<file path="config.mk">
export PLATFORM = asap7
export DESIGN_NAME = led_color_sequencer
export DESIGN_NICKNAME = d
export VERILOG_FILES = /design/src/rtl/led_color_sequencer.sv
export SDC_FILE = /design/constraint.sdc
export NUM_CORES = 1
export LEC_CHECK = 0
export BUFFER_PORTS_ARGS = -buffer_cell BUFx3_ASAP7_75t_R
export CAP_MARGIN = 20
export CORE_ASPECT_RATIO = 1.1
export CORE_MARGIN = 2
export CORE_UTILIZATION = 55
export CORNER = BC
export DETAILED_ROUTE_END_ITERATION = 7
export PLACE_DENSITY = 0.78
export SYNTH_ARGS = -nofsm -noshare
export SYNTH_HDL_FRONTEND = slang
export SYNTH_SLANG_ARGS = --single-unit
</file>
<file path="constraint.sdc">
# times in ps, capacitances in fF
create_clock -name clk -period 220 [get_ports clk]
set_input_delay 66 -clock clk [delete_from_list [all_inputs] [get_ports clk]]
set_output_delay 66 -clock clk [all_outputs]
set_load 1 [all_outputs]
</file>
<file path="src/rtl/led_color_sequencer.sv">
// ---------------------------------------------------------------------------
// led_color_sequencer
//
// Purpose:
//   Steps a packed colour code once per programmable interval and drives
//   NUM_LEDS red/blue LED pairs from 2-bit fields of that code. The sequence
//   can be started, paused, cleared, single-stepped and run up or down. A
//   one-cycle wrap pulse marks the edge on which the colour rolls over.
//
// Ports:
//   clk      in   1         system clock
//   rst      in   1         asynchronous reset, active-high
//   start    in   1         enter RUN from IDLE, or resume RUN from PAUSE
//   stop     in   1         RUN -> PAUSE
//   clear    in   1         any state -> IDLE, colour forced to 0
//   step     in   1         single advance from IDLE/PAUSE (lands in PAUSE)
//   dir      in   1         0 = count up, 1 = count down
//   color    out  CW        current colour code (CW = 2*NUM_LEDS)
//   red      out  NUM_LEDS  red[i]  = color[2i],   one cycle behind color
//   blue     out  NUM_LEDS  blue[i] = color[2i+1], one cycle behind color
//   running  out  1         high while the sequencer is in RUN
//   wrap     out  1         one-cycle pulse on the edge the colour wraps
// ---------------------------------------------------------------------------
module led_color_sequencer #(
    parameter longint CLK_HZ   = 125_000_000,
    parameter longint STEP_MS  = 60_000,
    parameter int     NUM_LEDS = 2
) (
    input  logic                clk,
    input  logic                rst,
    input  logic                start,
    input  logic                stop,
    input  logic                clear,
    input  logic                step,
    input  logic                dir,
    output logic [2*NUM_LEDS-1:0] color,
    output logic [NUM_LEDS-1:0] red,
    output logic [NUM_LEDS-1:0] blue,
    output logic                running,
    output logic                wrap
);

    localparam int     CW    = 2 * NUM_LEDS;
    // 64-bit product: the default clock and interval overflow 32 bits.
    localparam longint TICKS = (CLK_HZ / 1000) * STEP_MS;
    localparam int     PW    = (TICKS > 1) ? $clog2(TICKS) : 1;
    localparam logic [PW-1:0] LAST_TICK = PW'(TICKS - 1);

    typedef enum logic [1:0] {
        IDLE  = 2'd0,
        RUN   = 2'd1,
        PAUSE = 2'd2
    } state_t;

    state_t          state;
    logic [PW-1:0]   prescaler;
    logic [CW-1:0]   next_color;
    logic            wrap_hit;

    // The colour one advance away, and whether that advance rolls over.
    // Both follow dir as sampled on the advancing edge.
    assign next_color = dir ? (color - CW'(1)) : (color + CW'(1));
    assign wrap_hit   = dir ? (color == '0) : (color == {CW{1'b1}});

    // Single state machine: clear beats stop beats start beats step. The
    // prescaler only moves in RUN, so a pause keeps the phase of the interval
    // and resuming finishes the interval that was in progress. A stop or
    // clear on the terminal tick wins over the advance. The LED outputs
    // decode the registered colour, so they trail it by one cycle.
    always_ff @(posedge clk or posedge rst) begin
        if (rst) begin
            state     <= IDLE;
            prescaler <= '0;
            color     <= '0;
            red       <= '0;
            blue      <= '0;
            running   <= 1'b0;
            wrap      <= 1'b0;
        end else begin
            wrap <= 1'b0;
            for (int i = 0; i < NUM_LEDS; i++) begin
                red[i]  <= color[2*i];
                blue[i] <= color[2*i+1];
            end

            if (clear) begin
                state     <= IDLE;
                running   <= 1'b0;
                prescaler <= '0;
                color     <= '0;
            end else begin
                case (state)
                    RUN: begin
                        if (stop) begin
                            state   <= PAUSE;
                            running <= 1'b0;
                        end else if (prescaler == LAST_TICK) begin
                            prescaler <= '0;
                            color     <= next_color;
                            wrap      <= wrap_hit;
                        end else begin
                            prescaler <= prescaler + PW'(1);
                        end
                    end
                    default: begin
                        // IDLE and PAUSE: a stop here simply holds everything.
                        if (!stop) begin
                            if (start) begin
                                state   <= RUN;
                                running <= 1'b1;
                            end else if (step) begin
                                state <= PAUSE;
                                color <= next_color;
                                wrap  <= wrap_hit;
                            end
                        end
                    end
                endcase
            end
        end
    end

endmodule

</file>
## Yosys cells after proc, flatten, opt, wreduce, memory -nomap -nowiden

Index checks and enable logic that the tools add are counted.

| storage, ports and cells | value |
|---|---|
| register bits after elaboration | 45 |
| input port bits | 7 |
| output and inout port bits | 10 |

| cells by class | value |
|---|---|
| add/sub/neg operators | 3 |
| equal/unequal tests | 8 |
| muxes and demuxes | 31 |
| reductions and logical operators | 9 |

Operators with widths:

| kind | count |
|---|---|
| $mux W33 | 4 |
| $add A33 B1 Y33 const B | 1 |
| $eq A33 B33 Y1 const B | 1 |
| $mux W4 | 8 |
| $mux W1 | 13 |
| $mux W2 | 6 |
| $ne A3 B1 Y1 const B | 2 |
| $ne A3 B3 Y1 const B | 2 |
| $reduce_and A3 Y1 | 2 |
| $reduce_bool A3 Y1 | 2 |
| $add A4 B1 Y4 const B | 1 |
| $eq A4 B4 Y1 const B | 1 |
| $logic_not A4 Y1 | 1 |
| $reduce_and A4 Y1 | 1 |
| $reduce_bool A4 Y1 | 1 |
| $sub A4 B1 Y4 const B | 1 |
| $eq A2 B1 Y1 const B | 1 |
| $ne A2 B1 Y1 const B | 1 |
| $reduce_and A2 Y1 | 1 |
| $reduce_bool A2 Y1 | 1 |

## Longest topological paths before layout

Gate-level depths: netlist (run 1).

| depth | value |
|---|---|
| word-level depth | 7 |
| gate-level depth with buffers | 7 |

## Worst setup path after synthesis (run 1)

OpenSTA, ideal clock, no wires.

| path | value |
|---|---|
| path kind | register to register |
| from | reg prescaler[0] |
| to | reg prescaler[25] |
| setup time | 5.7 ps |
| arrival time | 229.4 ps |
| slack | -15.1 ps |
| cell stages (with the launch flop) | 7 |
| path buffers | 1 |
| clock period less this slack | 235.1 ps |
| path through | DFFASRHQNx1 > OR4x2 > OR4x1 > BUFx6f > OR4x2 > OA211x2 > AO221x2 |

| between the ends | value |
|---|---|
| word-level cells in the longest chain between the ends | 5 |
| elaborated cells on any way between the ends | 6 |

RTL lines:

| what | line | RTL |
|---|---|---|
| start: declaration | 56 | `logic [PW-1:0] prescaler;` |
| start signal: assignment | 102 | `prescaler <= prescaler + PW'(1);` |
| $add A33 B1 Y33 or $eq A33 B33 Y1 (tied branches) | 102, 97 |  |
| $mux W33 (*) | 97 | `end else if (prescaler == LAST_TICK) begin` |
| $mux W33 (*) | 94 | `if (stop) begin` |
| $mux W33 (*) | 92 | `case (state)` |
| $mux W33 (*) | 86 | `if (clear) begin` |

Mark *: on every way between the ends. The rest lies on a longest branch, timed or not. The select of a mux whose other input is x is not followed.
A chain may end at the register's enable or synchronous reset.

## Worst setup path after layout (run 1)

| path | value |
|---|---|
| from | reg prescaler[3] |
| to | reg prescaler[25] |

The elaborated chain is that of the path after synthesis.

==> results of run 1 <==
-- cells in the final DEF, fill, tap and decap left out, drive strengths merged, types with 8 or more instances in the layout --
master	netlist	routed
AND3	15	15
NOR2	8	8
BUF	11	74
OA211	12	12
INV	26	28
XOR2	8	8
OAI21	17	17
TIEHI	1	45
AND2	16	16
DFFASRHQN	45	45
OR3	21	21
NAND2	10	10
OR5	12	12
OR2	16	16
OR4	20	20
-- cell usage after synthesis, types with 3 or more instances --
master       instances  area (µm²)
XNOR2x2              5      0.8019
OA211x2             12       1.400
OR5x1               12       1.400
NAND2x1             10      0.8748
OR2x2               16       1.400
AO21x1               7      0.6124
OA21x2               4      0.4082
OR3x1               21       1.837
NOR3x1               3      0.4811
NOR2x1               8      0.6998
OAI21x1             17       1.983
DFFASRHQNx1         45       17.06
AND3x1              15       1.312
OR4x1               18       1.837
XOR2x2               8       1.283
INVx1               26       1.137
AND2x2              16       1.400
BUFx2                9      0.6561
-- path summary, 6_finish.rpt --
kind | end | from
max reg2reg | prescaler[25]$_DFFE_PP0P_ | prescaler[3]$_DFFE_PP0P_
min reg2reg | blue[1]$_DFF_PP0_ | color[3]$_DFFE_PP0P_
max in group asynchronous | prescaler[14]$_DFFE_PP0P_ | rst
max | prescaler[25]$_DFFE_PP0P_ | prescaler[3]$_DFFE_PP0P_
min | state[1]$_DFFE_PP0P_ | start
min in group asynchronous | state[1]$_DFFE_PP0P_ | rst
-- through the flow --
step	setup slack (ps)	utilization (%)	hold WS (ps)
2_1_floorplan	-15.04	-	45.68
3_3_place_gp	2.387	69.60	46.51
3_5_place_dp	1.712	69.60	47.34
4_1_cts	0.1000	70.88	41.37
5_1_grt	-6.711	71.51	38.46
6_report	-2.846	71.51	42.10
-- worst reg2reg max path: stages (launching register included) --
cell,delay (ps)
DFFASRHQNx1,47
OR4x2,38
OR4x1,33
BUFx6f,17
BUFx3,16
OR3x1,23
OA211x2,23
AO221x2,25
-- sequential cells by signal, indices dropped and copies added, names as in the netlist --
register	cells
prescaler	33
color	4
blue	2
red	2
state	2
running	1
wrap	1
-- routing by layer --
metal | GRT usage [%] | wire length, µm | part of all wire, % | vias up
M7 | 0 | 0 | 0 | -
M5 | 1.373 | 14 | 1.8 | 0
M1 | - | - | - | 1135
M2 | 14.17 | 293 | 37 | 1708
M6 | 0 | 0 | 0 | 0
M4 | 1.263 | 67 | 8.5 | 16
M3 | 13.17 | 417 | 53 | 177
-- power by group through the flow --
stage	Combinational [µW]	Clock, µW	Sequential, µW
after global placement	114	0	219
final	117	162	214
after detailed placement	116	0	220
after floorplan	76.4	0	220
after global routing	122	175	215
after CTS	117	164	214
-- timing repair --
item / 4_1_cts / 5_1_grt
pin swaps: 5 / 14
setup endpoints to repair: 6 / 9
setup buffers: 2 / 5
gates resized for setup: 0 / 1
hold buffers: 0 / 0
-- layout make-up --
type                       instances  share of cell area, %
sequential                        45                  34.78
timing repair buffer              68                  12.96
clock buffer                       6                  1.100
clock inverter                     2                 0.3270
tie                               45                  4.013
inverter                          26                  2.319
multi-input combinational        187                  40.70
tap                               64                  3.805
-- kinds of logic (layout without fill, tap and decap cells) --
logic type,Yosys count,after routing
xor+xnor,13,13
buf+inv,37,102
simple gates,122,122
compound gates,51,51
flops,45,45
fa+ha+maj,1,1
other cells,1,45
==> flow_metrics.env, run 1 <==
export IMPL_port_buffers=16
export IMPL_cp_slowest_cell="DFFASRHQNx1"
export IMPL_crit_chain="OR4x2, OR4x1, BUFx6f, BUFx3, OR3x1, OA211x2, AO221x2"
export IMPL_regArea_um2=17.06
export IMPL_r2r_cells=7
export IMPL_multi_input_area_um2=19.96
export IMPL_setup_viol=7
export IMPL_final_nets=386
export IMPL_design_area_um2=49.05
export IMPL_cts_tree="done"
export IMPL_path_class="reg -> reg"
export IMPL_vdd_ir_drop_max_mv=3.278
export IMPL_syn_area_per_cell_um2=0.1448
export IMPL_yosys_area_share_simple_pct=29.65
export IMPL_async_flop_share_pct=100.0
export IMPL_cts_sinks=45
export IMPL_critical_path_top_delay_family="simple AND/OR/NAND/NOR gates"
export IMPL_fp_row_count=32
export IMPL_clkTransAtPathRegs_ps=31
export IMPL_cts_made_buffers=5
export IMPL_clockBufferDepth=2
export IMPL_totalPowerFinal_uw=492.7
export IMPL_vias=3036
export IMPL_post_drt_wl_per_cell_um=1.788
export IMPL_maxSlewViolCount=0
export IMPL_violations="setup timing"
export IMPL_wirelength_um=792
export IMPL_cp_depth=7
export IMPL_start_util_pct=56.99
export IMPL_clock_latency_ps=41
export IMPL_synthFlopType="DFFASRHQNx1"
export IMPL_grt_overflow_total=0
export IMPL_gp_congestion=0.5565
export IMPL_tightest_slew_ps=111.9
export IMPL_max_stage_delay_ps=47
export IMPL_p_int_uw=313.0
export IMPL_crit_path_start_kind="flip-flop"
export IMPL_fin_skew_ps=3.609
export IMPL_hpwl_um=602.4
export IMPL_p_clk_share_pct=33.0
export IMPL_die_w_um=12.04
export IMPL_chipHeight_um=12.84
export IMPL_instances_no_fill=443
export IMPL_crit_arrival_ps=262
export IMPL_setup_slack_ps=-2.846
export IMPL_syn_to_final_growth_pct=25.48
export IMPL_ys_types=32
export IMPL_fmax_mhz=4487
export IMPL_synth_warnings=1
export IMPL_synth_cells=270
export IMPL_p_comb_share_pct=23.7
export IMPL_status="finished with violations"
export IMPL_p_switching_uw=179.7
export IMPL_ys_ff_latch=45
export IMPL_routed_via_density=6.853
export IMPL_critPathRequiredTime_ps=260
export IMPL_synth_comb_area_leader="simple AND/OR/NAND/NOR gates"
export IMPL_fill_cells=351
export IMPL_synthAdderAreaFrac_pct=0.5222
export IMPL_cap_viol_max_count=0
export IMPL_crit_buf_inv=2
export IMPL_drive_gt1_share_pct=37.99
export IMPL_dieArea_um2=154.6
export IMPL_grt_pass1_wl_um=1279
export IMPL_slew_limit_headroom_pct=65.03
export IMPL_synth_compound_area_share_pct=15.55
export IMPL_synth_seq_area_share_pct=43.64
export IMPL_htreeDepth=2
export IMPL_drt_iter0_drc=130
export IMPL_root_buffer="BUFx2"
export IMPL_final_hold_violation_count=0
export IMPL_min_period_over_period_pct=101.3
export IMPL_leakagePower_uw=0.02781
export IMPL_worstSetupEndpointType="flip-flop"
export IMPL_hold_depth=3
export IMPL_dp_cells=428
export IMPL_core_um2=68.58
export IMPL_setup_tns_final_ps=-7.076
export IMPL_diodes=0
export IMPL_synth_area_um2=39.09
export IMPL_drc=0
export IMPL_hold_class="in -> reg"
export IMPL_io_pins=17
export IMPL_power_density_nw_per_um2=10050
export IMPL_synth_xor_area_share_pct=5.334
export IMPL_min_period_ps=222.8
export IMPL_grt_usage_pct=6.212
export IMPL_grt_max_degree=46
export IMPL_grt_pass1_vias=2706
export IMPL_dpl_cell_area_um2=47.73
export IMPL_reg2reg_slack_ps=-3
export IMPL_rsz0062_at_grt="true"
export IMPL_power_share_switching_pct=36.46
export IMPL_antenna_left=0
export IMPL_dr_pass1_iters=3
export IMPL_crit_fanout=6
export IMPL_seqPwrFrac_pct=43.4
(Power assumes the default switching activity.)
==> run 2: changes to the inputs <==
- CORE_UTILIZATION: 55 -> 57
- CTS_BUF_LIST: not set -> BUFx8_ASAP7_75t_R
- PLACE_DENSITY: 0.78 -> 0.8
==> run 2 against run 1 <==
Cell area is 0.68% lower. Largest power group is now the clock network. Clock power is 38% higher. Die area is 2.4% lower. The flow now finishes without violations. Utilization is 2.8 points higher.
==> flow_metrics.env, run 2 (same netlist as run 1, synthesis figures left out) <==
export IMPL_critical_path_top_delay_family="simple AND/OR/NAND/NOR gates"
export IMPL_multi_input_area_um2=20.11
export IMPL_root_buffer="BUFx8"
export IMPL_clkTransAtPathRegs_ps=14
export IMPL_start_util_pct=59.64
export IMPL_reg2reg_from="prescaler[2]$_DFFE_PP0P_"
export IMPL_wl_m3_um=391
export IMPL_cts_hold_buf=0
export IMPL_syn_to_final_growth_pct=24.62
export IMPL_r2r_cells=6
export IMPL_largest_reg_flops=33
export IMPL_setup_tns_final_ps=0
export IMPL_wirelength_um=759
export IMPL_reg_top3="prescaler x33, color x4"
export IMPL_dpl_cell_area_um2=47.27
export IMPL_wl_m4_um=70
export IMPL_drc=0
export IMPL_regArea_um2=17.06
export IMPL_largest_register="prescaler"
export IMPL_r2r_end="wrap$_DFF_PP0_"
export IMPL_vdd_ir_drop_max_mv=3.703
export IMPL_vias=2987
export IMPL_grt_pass1_vias=2662
export IMPL_layout_commonest_cell="BUFx3"
export IMPL_final_nets=377
export IMPL_setup_viol=0
export IMPL_drive_gt1_share_pct=37.03
export IMPL_fp_row_count=31
export IMPL_fin_skew_ps=2.757
export IMPL_final_hold_violation_count=0
export IMPL_cp_slowest_cell="DFFASRHQNx1"
export IMPL_clock_latency_ps=38
export IMPL_cts_sinks=45
export IMPL_hold_class="reg -> reg"
export IMPL_crit_buf_inv=1
export IMPL_design_area_um2=48.71
export IMPL_diodes=0
export IMPL_m2_length_um=278
export IMPL_clockBufferDepth=2
export IMPL_htreeDepth=2
export IMPL_core_um2=65.54
export IMPL_slew_limit_headroom_pct=70.74
export IMPL_hpwl_um=593.6
export IMPL_grt_pass1_wl_um=1274
export IMPL_tightest_slew_ps=93.62
export IMPL_io_pins=17
export IMPL_die_w_um=11.90
export IMPL_power_density_nw_per_um2=11370
export IMPL_grt_overflow_total=0
export IMPL_worstSetupEndpointType="flip-flop"
export IMPL_crit_fanout=4
export IMPL_most_common_layout_cells="BUFx3 (53), DFFASRHQNx1 (45), TIEHIx1 (45), INVx1 (26), OR3x1 (20)"
export IMPL_critPathRequiredTime_ps=245
export IMPL_worstSetupEndpoint="wrap$_DFF_PP0_"
export IMPL_post_drt_wl_per_cell_um=1.757
export IMPL_dieArea_um2=150.9
export IMPL_fill_cells=312
export IMPL_instances_no_fill=432
export IMPL_drt_iter0_drc=93
export IMPL_routed_via_density=6.914
export IMPL_cp_depth=6
export IMPL_grt_max_degree=27
export IMPL_cap_viol_max_count=0
export IMPL_gp_congestion=0.5737
export IMPL_cts_made_buffers=5
export IMPL_min_period_over_period_pct=99.97
export IMPL_path_common_cell="OR4x2"
export IMPL_crit_arrival_ps=245
export IMPL_maxSlewViolCount=0
export IMPL_reg2reg_slack_ps=0.07
export IMPL_fin_util_pct=74.33
export IMPL_antenna_left=0
export IMPL_chipHeight_um=12.69
export IMPL_fmax_mhz=4547
export IMPL_max_stage_delay_ps=43
export IMPL_dp_cells=422
export IMPL_crit_path_start_kind="flip-flop"
export IMPL_crit_chain="OR4x2, OR4x1, OR4x2, BUFx3, AOI211x1, OA211x2"
export IMPL_dr_pass1_iters=2
export IMPL_min_period_ps=219.9
export IMPL_path_class="reg -> reg"
export IMPL_rsz0062_at_grt="true"
export IMPL_leakagePower_uw=0.02680
export IMPL_status="finished clean"
export IMPL_grt_usage_pct=6.347
export IMPL_cts_tree="done"
export IMPL_port_buffers=16
export IMPL_crit_start="prescaler[2]$_DFFE_PP0P_"
run 2: cell types whose count changed in the layout (fill, tap and decap cells not counted), moves of 2 or more:
cell / previous run / this run
BUFx2: 5 / 0
AND2x4: 0 / 2
BUFx8: 1 / 5
AND2x2: 16 / 14
BUFx3: 61 / 53
run 2: metal layers:
metal / part of all wire, % / track usage [%]
M7: 0 / 0
M6: 0 / 0
M5: 2.4 / 1.547
M4: 9.2 / 1.430
M3: 52 / 12.96
M2: 37 / 14.83
run 2: area by class of cell:
cell class,count,share of cell area [%]
multi-input combinational,187,41.28
sequential,45,35.02
timing repair buffer,59,11.31
tie,45,4.041
tap,62,3.711
inverter,26,2.335
clock buffer,5,1.796
clock inverter,3,0.5088
run 2: per-stage QoR:
step           hold slack (ps)  total power, µW  setup slack, ps
5_1_grt                  47.71            572.6           -5.273
2_1_floorplan            45.68            296.0           -15.04
4_1_cts                  46.10            553.1           0.1265
6_report                 45.82            553.8          0.06706
3_3_place_gp             45.97            332.1          -0.2562
3_5_place_dp             46.91            333.2           -3.180
run 2: worst min path at each step:
| stage | from | endpoint | slack, ps | depth (start not counted) |
|---|---|---|---|---|
| 4_1_cts | color[3]$_DFFE_PP0P_ | blue[1]$_DFF_PP0_ | 46 | 1 |
| 5_1_grt | color[3]$_DFFE_PP0P_ | blue[1]$_DFF_PP0_ | 48 | 1 |
| 3_3_place_gp | color[3]$_DFFE_PP0P_ | blue[1]$_DFF_PP0_ | 46 | 1 |
| 6_report | color[3]$_DFFE_PP0P_ | blue[1]$_DFF_PP0_ | 46 | 1 |
| 3_5_place_dp | color[3]$_DFFE_PP0P_ | blue[1]$_DFF_PP0_ | 47 | 1 |
| 2_1_floorplan | color[3]$_DFFE_PP0P_ | blue[1]$_DFF_PP0_ | 46 | 1 |
run 2: timing repair:
action	CTS	global route
setup buffers	0	2
setup endpoints to repair	0	15
gates resized for setup	0	4
run 2: power breakdown:
| group | internal [µW] | total, µW | switching, µW |
|---|---|---|---|
| sequential | 201 | 215 | 14.0 |
| clock | 111 | 224 | 113 |
| combinational | 55.3 | 114 | 59.1 |
| total | 368 | 554 | 186 |
run 2: worst reg2reg max path, stage delays in order (launching register included):
cell and delay (ps):
DFFASRHQNx1 43, OR4x2 37, OR4x1 37, OR4x2 39, BUFx3 19, AOI211x1 11, OA211x2 21
